**config.mk**
```make
export PLATFORM = asap7
export DESIGN_NAME = core_run_ctrl
export DESIGN_NICKNAME = d
export VERILOG_FILES = /design/src/rtl/core_run_ctrl_pkg.sv /design/src/rtl/core_run_ctrl_sat_counter.sv /design/src/rtl/core_run_ctrl.sv
export SDC_FILE = /design/constraint.sdc
export NUM_CORES = 1
export LEC_CHECK = 0
export BUFFER_PORTS_ARGS = -buffer_cell BUFx3_ASAP7_75t_R
export CORE_ASPECT_RATIO = 0.8
export CORE_MARGIN = 1.5
export CORE_UTILIZATION = 27
export CORNER = BC
export DETAILED_ROUTE_END_ITERATION = 16
export SLEW_MARGIN = 40
export SYNTH_ARGS = -nofsm -noshare
export SYNTH_HDL_FRONTEND = slang
export SYNTH_SLANG_ARGS = --single-unit
```
**constraint.sdc**
```tcl
# times in ps, capacitances in fF
create_clock -name clk -period 240 [get_ports clk]
set_input_delay 24 -clock clk [delete_from_list [all_inputs] [get_ports clk]]
set_output_delay 24 -clock clk [all_outputs]
set_load 1 [all_outputs]
```
**src/rtl/core_run_ctrl_pkg.sv**
```systemverilog
// core_run_pkg: state encodings and defaults shared by the run controller.
package core_run_pkg;
    localparam int RUN_ST_BIT = 3;
    localparam logic [RUN_ST_BIT-1:0] RUN_ST_IDLE   = 3'd0;
    localparam logic [RUN_ST_BIT-1:0] RUN_ST_RUN    = 3'd1;
    localparam logic [RUN_ST_BIT-1:0] RUN_ST_STEP   = 3'd2;
    localparam logic [RUN_ST_BIT-1:0] RUN_ST_PAUSED = 3'd3;
    localparam logic [RUN_ST_BIT-1:0] RUN_ST_HALTED = 3'd4;
    localparam int CNT_W_DEF = 32;
endpackage

```
**src/rtl/core_run_ctrl_sat_counter.sv**
```systemverilog
// sat_counter: saturating up-counter, clear wins over increment.
module sat_counter #(
    parameter int W = 8
) (
    input  logic         clk,
    input  logic         rst_n,
    input  logic         clr,
    input  logic         inc,
    output logic [W-1:0] q
);
    always_ff @(posedge clk or posedge rst_n) begin
        if (rst_n)
            q <= '0;
        else if (clr)
            q <= '0;
        else if (inc && q != '1)
            q <= q + 1'b1;
    end
endmodule

```
**src/rtl/core_run_ctrl.sv**
```systemverilog
// core_run_ctrl: run/step/breakpoint sequencer driving the CPU enable, plus perf counters.
module core_run_ctrl
    import core_run_pkg::*;
#(
    parameter int CNT_W = CNT_W_DEF
) (
    input  logic                  clk,
    input  logic                  rst_n,
    input  logic                  cmd_run,
    input  logic                  cmd_step,
    input  logic                  cmd_pause,
    input  logic                  cnt_clr,
    input  logic                  bp_en,
    input  logic [31:0]           bp_addr,
    input  logic [31:0]           pc_dbg,
    input  logic                  halted,
    input  logic                  jumped,
    input  logic                  branched,
    input  logic                  bubble,
    output logic                  core_en,
    output logic [RUN_ST_BIT-1:0] state,
    output logic                  bp_hit,
    output logic [CNT_W-1:0]      cycle_cnt,
    output logic [CNT_W-1:0]      bubble_cnt,
    output logic [CNT_W-1:0]      branch_cnt,
    output logic [CNT_W-1:0]      jump_cnt
);
    logic [RUN_ST_BIT-1:0] r_state;
    logic [RUN_ST_BIT-1:0] w_state_nxt;
    logic                  r_bp_skip;
    logic                  r_bp_hit;
    logic                  w_bp_stop;
    logic                  w_leave_paused;

    assign w_bp_stop      = (r_state == RUN_ST_RUN) && bp_en && (pc_dbg == bp_addr) && !r_bp_skip;
    assign core_en        = ((r_state == RUN_ST_RUN) && !w_bp_stop) || (r_state == RUN_ST_STEP);
    assign w_leave_paused = (r_state == RUN_ST_PAUSED) && (w_state_nxt != RUN_ST_PAUSED);
    assign state          = r_state;
    assign bp_hit         = r_bp_hit;

    always_comb begin
        w_state_nxt = r_state;
        case (r_state)
            RUN_ST_IDLE, RUN_ST_PAUSED:
                w_state_nxt = cmd_pause ? r_state : cmd_step ? RUN_ST_STEP : cmd_run ? RUN_ST_RUN : r_state;
            RUN_ST_RUN:
                w_state_nxt = (halted && core_en) ? RUN_ST_HALTED :
                              (w_bp_stop || cmd_pause) ? RUN_ST_PAUSED : RUN_ST_RUN;
            RUN_ST_STEP:
                w_state_nxt = halted ? RUN_ST_HALTED : RUN_ST_PAUSED;
            RUN_ST_HALTED:
                w_state_nxt = RUN_ST_HALTED;
            default:
                w_state_nxt = RUN_ST_IDLE;
        endcase
    end

    // Skip stays armed until the core has actually moved off the breakpoint address.
    always_ff @(posedge clk or posedge rst_n) begin
        if (rst_n) begin
            r_state   <= RUN_ST_IDLE;
            r_bp_skip <= 1'b0;
            r_bp_hit  <= 1'b0;
        end else begin
            r_state   <= w_state_nxt;
            r_bp_skip <= w_leave_paused ? 1'b1 : (core_en && pc_dbg != bp_addr) ? 1'b0 : r_bp_skip;
            r_bp_hit  <= w_bp_stop ? 1'b1 : w_leave_paused ? 1'b0 : r_bp_hit;
        end
    end

    sat_counter #(.W(CNT_W)) u_cycle_cnt (
        .clk(clk), .rst_n(rst_n), .clr(cnt_clr), .inc(core_en), .q(cycle_cnt)
    );
    sat_counter #(.W(CNT_W)) u_bubble_cnt (
        .clk(clk), .rst_n(rst_n), .clr(cnt_clr), .inc(core_en && bubble), .q(bubble_cnt)
    );
    sat_counter #(.W(CNT_W)) u_branch_cnt (
        .clk(clk), .rst_n(rst_n), .clr(cnt_clr), .inc(core_en && branched), .q(branch_cnt)
    );
    sat_counter #(.W(CNT_W)) u_jump_cnt (
        .clk(clk), .rst_n(rst_n), .clr(cnt_clr), .inc(core_en && jumped), .q(jump_cnt)
    );
endmodule

```
==> flow_summary.ini, run 1 <==
[worst_setup_path]
crit_arrival_ps = 301
r2r_end = u_bubble_cnt.q[24]
crit_type = reg -> reg
critPathMaxFanout = 5
end_kind = flop
cp-endpoint = u_bubble_cnt.q[24]
reg2reg_from = u_bubble_cnt.q[10]
critPathMaxStageDelay_ps = 45
crit_start = u_bubble_cnt.q[10]
required_ps = 284
critical-path-slowest-cell = DFFASRHQNx1
worst_r2r_path_depth = 7
cp_cell_sequence = OR4x1 -> OR5x1 -> OR3x2 -> AND5x2 -> OA21x2 -> XNOR2x2 -> AND2x2
rrSetupSlack_ps = -17
cp-start-kind = flop

[finish]
antenna_cells = 0
multi_input_area_um2 = 64.9
drive_above_1_share = 0.466
nets = 1574
syn_to_final_growth_pct = 46.1
num-fill-cells = 2251
seqCellArea_um2 = 50.4
final_cell_area_um2 = 181

[cts]
clkTransAtPathRegs_ps = 11
cts_tree = built
cts_inserted_buffers = 17
clk_latency_ps = 63
htree_levels = 4
clkSinkCount = 133
clk_path_buf_depth = 2
cts_root_buffer = BUFx8

[floorplan]
die_h_um = 22.2
ioPinCount = 208
initial_core_util = 0.275
die_area_um2 = 598
fp.coreArea_um2 = 452
die_x_um = 27.0
num_rows = 70

[logic_synthesis]
synthCells = 922
avgSynthCellArea_um2 = 0.135
syn_area_um2 = 124
synth_top_cell_area_share = 0.406
yosysTopAreaCell = DFFASRHQNx1
synth-seq-cells = 133
synth_most_common_cell = INVx1
yosysWarnings = 1
synth_ff_type = DFFASRHQNx1
synthArstFlopShare = 1.00
synthTopCellsByArea = DFFASRHQNx1 (41%), INVx1 (5.5%), OA21x2 (4.8%)
yosysSeqAreaShare = 0.406
synth_cell_types = 34
synth_commonest_cells = INVx1 (156), DFFASRHQNx1 (133), AND3x1 (59)

[global_routing]
grt_max_degree = 44
grt_pass1_wl_mm = 5.50
grtUsagem4 = 0.0410
grtUsageTotal = 0.0727
grt_overflow_total = 0
m2_usage = 0.162
grt_use_m3 = 0.137
grt_pass1_vias = 10500
grt.busiest_layer = M2

[worst_hold_path]
hold_path_class = in -> reg

[power_and_ir_drop]
power_density_nw_per_um2 = 14600
peakVddDrop_mv = 7.58
p_leak_uw = 0.120

[placement]
gp_congestion = 0.582
place_area_um2 = 168
dp_hpwl_mm = 2.69
io_buffers = 207

[drt]
wl_m3_mm = 1.62
wl_m4_um = 447
wirelength_mm = 3.58
num_vias = 11100
drc = 0
wl_m2_mm = 1.41
first_iter_violations = 193
wire_per_inst_um = 2.16
viasPerCell = 6.70
first_pass_iters = 4
drt.antenna.violating_nets = 0

[sta]
finalCritPeriodShare = 1.07
fin_tns_setup_ps = -995
holdWs_ps = 4.03
slew_violations = 0
fin_crit_ps = 257
finalClockSkew_ps = 6.38
setup_slack_ps = -17.3
worst_pin_slew_ps = 111
rsz0062_at_grt = yes
finalSetupViolCount = 114
max_freq_ghz = 3.89
maxSlewHeadroom = 0.653
hold_viol = 0

[run]
drv_cap = 0

[run_status]
status = finished with violations
violations = negative setup slack
[where the power goes]
group          internal, µW  switching [µW]
logic                   488             453
clock network           764             421
registers               499            15.0
total                  1750             889
[worst min path at each step]
stage                       start                 end  depth (start not counted)
4_1_cts                  cmd_step            state[1]                          4
2_1_floorplan              halted            state[2]                          2
3_3_place_gp   u_branch_cnt.q[31]  u_branch_cnt.q[31]                          1
5_1_grt                  cmd_step            state[1]                          4
3_5_place_dp   u_branch_cnt.q[31]  u_branch_cnt.q[31]                          1
6_report                   bubble   u_bubble_cnt.q[7]                          3
[routing by layer]
layer | part of all wire | vias up
M7 | 0 | -
M6 | 0 | 0
M5 | 0.029 | 0
M4 | 0.13 | 109
M3 | 0.45 | 679
M2 | 0.39 | 6076
M1 | - | 4201
[cells in the final DEF (no fill, tap or decap), types with 13 or more instances in the layout]
cell	instances
AOI21x1	21
BUFx6f	32
INVx1	153
NAND2x1	22
OR2x2	24
AND3x1	59
OA21x2	60
XOR2x2	24
BUFx3	423
OR4x1	44
AND4x1	20
DFFASRHQNx1	133
AO21x1	57
OA211x2	29
AND2x2	13
XNOR2x2	33
NOR2x1	50
OAI21x1	20
TIEHIx1	133
OR3x1	51
AOI211x1	19
BUFx16f	16
[worst max-delay path: cells and delay by family (launching register included)]
family | cells | cell delay [ps]
and+or+nand+nor | 5 | 147
DFF | 1 | 45
xor gates and xnor gates | 1 | 23
AOI/OAI and AO/OA | 1 | 20
[final cells by class]
| cell class | count | area share |
|---|---|---|
| Clock inverter | 9 | 0.00442 |
| Timing Repair Buffer | 462 | 0.233 |
| Tap cell | 140 | 0.0225 |
| Clock buffer | 23 | 0.0346 |
| Inverter | 156 | 0.0379 |
| Multi-Input combinational cell | 596 | 0.358 |
| Tie cell | 133 | 0.0321 |
| Sequential cell | 133 | 0.278 |
[flip-flops by register name, summed over array words and instances, names as in the netlist]
name	count
u_branch_cnt.q	32
u_bubble_cnt.q	32
state	3
u_jump_cnt.q	32
u_cycle_cnt.q	32
bp_hit	1
r_bp_skip	1
[metrics by stage]
stage                     std cells   util  power (µW)  setup slack (ps)
after detailed placement       1566  0.371        1310             -24.8
after CTS                      1647  0.400        2650             -16.4
after global placement         1566  0.371        1310             -21.6
after global routing           1652  0.401        2730             -21.1
after floorplan                1054      -        1070             -38.8
final                          1652  0.401        2640             -17.3
[kinds of logic after synthesis]
kind of cell	synth area share
and+or+nand+nor	0.239
xor gates and xnor gates	0.0750
other	0.000352
DFF	0.406
buffers and inverters	0.0821
AOI/OAI and AO/OA	0.198
[timing repair]
| item | in CTS | in global routing |
|---|---|---|
| hold buffers | 5 | 0 |
| gates cloned | 11 | 1 |
| pin swaps | 75 | 24 |
| resized for setup | 33 | 5 |
| setup endpoints to repair | 122 | 127 |
| setup buffers | 34 | 7 |
| endpoints found under the hold margin | 40 | 0 |
Note: power is estimated with default switching activity, not from simulation.
==> inputs of run 2 (changes only) <==
Clock period 240 ps to 250 ps, I/O delays scaled along.
==> run 2 against run 1 <==
  * The flow still finishes with violations (negative setup slack)
  * Clock power shrank 6%
  * Non-clock buffer count shrank 45
  * Critical path depth grew 1
  * Hold slack lost 2.2 ps
  * Register-to-register slack gained 7 ps
  * Via count shrank 2.5%
  * Routed wire length shrank 3.0%
  * Clock-buffer cell count shrank 4
  * Core utilization shrank 0.91 points
  * Final cell count shrank 2.9%
  * Clock skew grew 3.0 ps
  * Total power shrank 6.8%
==> flow_summary.ini, run 2 (synthesis results as in run 1) <==
[run_status]
status = finished with violations
violations = negative setup slack

[finish]
syn_to_final_growth_pct = 42.8
stdcell_count = 1604
mostFrequentLayoutCells = BUFx3 (373), INVx1 (151), DFFASRHQNx1 (133), TIEHIx1 (133), AND3x1 (59)
seqCellArea_um2 = 50.4
multi_input_area_um2 = 64.6
final_cell_area_um2 = 177
final_common_cell = BUFx3
nets = 1526
num-fill-cells = 2197
drive_above_1_share = 0.450
antenna_cells = 0

[floorplan]
die_area_um2 = 598
fp.coreArea_um2 = 452
num_rows = 70
die_x_um = 27.0
initial_core_util = 0.275
ioPinCount = 208
die_h_um = 22.2

[drt]
viasPerCell = 6.72
wire_per_inst_um = 2.16
drt.antenna.violating_nets = 0
wirelength_mm = 3.47
first_iter_violations = 198
drc = 0
num_vias = 10800
first_pass_iters = 4

[sta]
max_freq_ghz = 3.84
rsz0062_at_grt = yes
slew_violations = 0
fin_crit_ps = 261
setup_slack_ps = -10.7
worst_pin_slew_ps = 119
finalClockSkew_ps = 9.39
finalCritPeriodShare = 1.04
finalSetupViolCount = 36
holdWs_ps = 1.80
hold_viol = 0
fin_tns_setup_ps = -130
maxSlewHeadroom = 0.628

[worst_setup_path]
crit_type = reg -> reg
worst_r2r_path_depth = 8
reg2reg_from = u_jump_cnt.q[2]
required_ps = 296
crit_arrival_ps = 306
r2r_end = u_jump_cnt.q[30]
cp-start-kind = flop
rrSetupSlack_ps = -11
end_kind = flop
critPathMaxFanout = 4

[cts]
clk_path_buf_depth = 2
cts_inserted_buffers = 17
cts_root_buffer = BUFx8
clkTransAtPathRegs_ps = 10
clkSinkCount = 133
htree_levels = 4
cts_tree = built
clk_latency_ps = 64

[power_and_ir_drop]
p_leak_uw = 0.115
power_density_nw_per_um2 = 13900
peakVddDrop_mv = 6.91
power_uw = 2460

[run]
drv_cap = 0

[placement]
gp_congestion = 0.565
io_buffers = 207
place_area_um2 = 164
post-place-cells = 1525
dp_hpwl_mm = 2.68

[worst_hold_path]
hold_path_class = in -> async

[global_routing]
grt_max_degree = 44
grtUsageTotal = 0.0691
grt_pass1_wl_mm = 5.27
grt_overflow_total = 0
grt_pass1_vias = 9925
run 2: changes by cell type in the layout (fill, tap and decap cells not counted), moves of 2 or more:
cell    previous run  this run
BUFx2              7         9
INVx3              3         5
INVx1            153       151
INVx2              2         4
BUFx8              3         1
OA21x2            60        58
BUFx3            423       373
run 2: per-stage QoR:
step	util	setup WS, ps
after floorplan	-	-28.8
after global placement	0.364	-5.83
after detailed placement	0.364	-7.39
after CTS	0.384	-12.1
after global routing	0.392	-15.6
final	0.392	-10.7
run 2: cell type report:
class / count / area share
multi-input combinational: 593 / 0.364
sequential: 133 / 0.284
timing repair buffer: 417 / 0.216
inverter: 156 / 0.0390
tie: 133 / 0.0328
clock buffer: 19 / 0.0326
tap: 140 / 0.0230
clock inverter: 13 / 0.00765
run 2: report_power, final:
| group | total [µW] | switching [µW] | internal (µW) |
|---|---|---|---|
| Clock | 1120 | 424 | 701 |
| Combinational | 843 | 419 | 424 |
| Sequential | 493 | 14.9 | 478 |
run 2: how the worst max path moves through the flow:
stage                       from                end  slack (ps)  cells after the start
5_1_grt          u_jump_cnt.q[0]   u_jump_cnt.q[30]         -16                      8
3_3_place_gp     u_jump_cnt.q[2]   u_jump_cnt.q[30]          -6                      8
3_5_place_dp     u_jump_cnt.q[3]   u_jump_cnt.q[30]          -7                      8
2_1_floorplan  u_branch_cnt.q[4]  u_branch_cnt.q[5]         -29                      8
4_1_cts          u_jump_cnt.q[2]   u_jump_cnt.q[30]         -12                      8
6_report         u_jump_cnt.q[2]   u_jump_cnt.q[30]         -11                      8
run 2: what timing repair did:
item / CTS / global route
resized for setup: 11 / 27
pin swaps: 32 / 54
endpoints found under the setup margin: 52 / 87
gates cloned: 3 / 7
hold buffers: 6 / 0
hold endpoints to repair: 47 / 0
setup buffers: 8 / 23
run 2: metal layers:
layer | vias to the layer above | global-route usage | wire [µm] | share of wire
M1 | 4099 | - | - | -
M2 | 5890 | 0.156 | 1380 | 0.40
M3 | 674 | 0.127 | 1540 | 0.44
M4 | 116 | 0.0402 | 446 | 0.13
M5 | 4 | 0.0156 | 104 | 0.030
M6 | 0 | 0 | 0 | 0
M7 | - | 0 | 0 | 0
run 2: critical path, cell delays in order (launching register included):
cell and delay, ps:
DFFASRHQNx1 42, OR4x1 31, OR5x1 37, OR4x1 33, BUFx3 16, OR3x2 27, OR4x1 29, OAI21x1 10
AND3x1 18
==> inputs of run 3 (changes only) <==
Settings changed: HOLD_SLACK_MARGIN set to 3.0.
Clock period 250 ps to 290 ps, I/O delays scaled along.
==> run 3 against run 2 <==
  * The flow now finishes without violations
  * Core utilization shrank 3.4 points
  * First-iteration DRC count shrank 15%
  * Routed wire length shrank 4.8%
  * Setup slack gained 22 ps
  * Critical path type unchanged
  * Clock-buffer cell count grew 4
  * Sequential power shrank 13%
  * Final area shrank 8.7%
  * Non-clock buffer count shrank 149
  * Clock power shrank 12%
  * Sequential cell count is the same
  * Total power shrank 21%
  * Sequential share of layout area grew 2.7 points
==> flow_summary.ini, run 3 (synthesis results as in run 1) <==
[global_routing]
grtUsageTotal = 0.0666
grt_overflow_total = 0
grt_max_degree = 53
grt_pass1_wl_mm = 5.03
grt_pass1_vias = 9340

[sta]
finalCritPeriodShare = 0.961
fin_tns_setup_ps = 0
max_freq_ghz = 3.59
finalSetupViolCount = 0
hold_viol = 0
slew_violations = 0
rsz0062_at_grt = no
fin_crit_ps = 279
maxSlewHeadroom = 0.603
worst_pin_slew_ps = 127
finalClockSkew_ps = 5.18

[floorplan]
fp.coreArea_um2 = 452
ioPinCount = 208
die_h_um = 22.2
die_x_um = 27.0
initial_core_util = 0.275
die_area_um2 = 598
num_rows = 70

[worst_setup_path]
rrSetupSlack_ps = 11
critPathMaxFanout = 17
crit_type = reg -> reg
crit_start = u_jump_cnt.q[2]
r2r_end = u_jump_cnt.q[7]
end_kind = flop
required_ps = 335
crit_arrival_ps = 324
worst_r2r_path_depth = 8
cp-start-kind = flop
cp-endpoint = u_jump_cnt.q[7]
reg2reg_from = u_jump_cnt.q[2]

[placement]
dp_hpwl_mm = 2.53
gp_congestion = 0.566
io_buffers = 207

[run_status]
status = finished clean

[drt]
num_vias = 10200
wire_per_inst_um = 2.27
viasPerCell = 7.02
first_pass_iters = 4
first_iter_violations = 168
drt.antenna.violating_nets = 0
drc = 0
wirelength_mm = 3.30

[cts]
htree_levels = 4
cts_root_buffer = BUFx8
clkSinkCount = 133
cts_tree = built
cts_setup_buffers = 0
clk_path_buf_depth = 2
clk_latency_ps = 62
clkTransAtPathRegs_ps = 11
cts_inserted_buffers = 17

[finish]
nets = 1376
antenna_cells = 0
drive_above_1_share = 0.374
syn_to_final_growth_pct = 30.4
mostFrequentLayoutCells = BUFx3 (252), INVx1 (154), DFFASRHQNx1 (133), TIEHIx1 (133), AND3x1 (59)
final_common_cell = BUFx3

[power_and_ir_drop]
peakVddDrop_mv = 5.37
power_density_nw_per_um2 = 12000
power_uw = 1950
p_leak_uw = 0.0942

[worst_hold_path]
hold_path_class = in -> async

[run]
drv_cap = 0
run 3: cell count changes in the layout (fill, tap and decap cells not counted), moves of 3 or more:
cell	previous run	this run
INVx2	4	1
BUFx6f	33	12
INVx1	151	154
OR3x1	51	57
BUFx2	9	6
BUFx3	373	252
OR3x2	6	0
run 3: metrics by stage:
stage	hold slack, ps	util	instances	cell area, µm²	setup slack, ps
after floorplan	40.0	-	1054	130	7.96
after global placement	41.4	0.342	1418	154	13.8
after detailed placement	41.9	0.342	1418	154	12.9
after CTS	4.39	0.358	1454	162	12.4
after global routing	7.80	0.358	1454	162	2.44
final	5.86	0.358	1454	162	11.4
run 3: report_power, final:
| group | internal, µW | switching, µW |
|---|---|---|
| registers | 413 | 16.1 |
| logic | 227 | 311 |
| clock network | 631 | 352 |
run 3: area by class of cell:
type	count	area [µm²]
Sequential cell	133	50.4
Clock buffer	23	6.27
Clock inverter	9	0.787
Timing Repair Buffer	268	24.1
Inverter	156	6.87
Fill cell	2185	290
Tap cell	140	4.08
Tie cell	133	5.82
Multi-Input combinational cell	592	63.5
run 3: worst min path at each step:
stage | from | end | slack, ps
finish | rst_n | u_cycle_cnt.q[14] | 6
global route | cnt_clr | u_jump_cnt.q[31] | 8
CTS | rst_n | u_cycle_cnt.q[15] | 4
detailed placement | u_branch_cnt.q[9] | u_branch_cnt.q[9] | 42
global placement | u_branch_cnt.q[31] | u_branch_cnt.q[31] | 41
floorplan | u_branch_cnt.q[9] | u_branch_cnt.q[9] | 40
run 3: repair_timing:
action / 4_1_cts / 5_1_grt
setup endpoints to repair: 0 / 1
hold buffers: 4 / 0
resized for setup: 0 / 1
endpoints found under the hold margin: 60 / 0
run 3: worst max-delay path: stages, from the launching register on:
cell and delay (ps):
DFFASRHQNx1 47, OR4x1 34, OR5x1 38, OR4x2 40, OA21x2 22, OAI21x1 15
BUFx6f 25, OA211x2 23, OR2x2 14
run 3: per-layer routing:
metal  GRT usage  vias to the layer above  routed length [µm]
M1             -                     3798                   -
M2         0.147                     5621                1310
M3         0.122                      650                1460
M4        0.0416                      129                 423
M5        0.0174                        2                 112
M6             0                        0                   0
M7             0                        -                   0
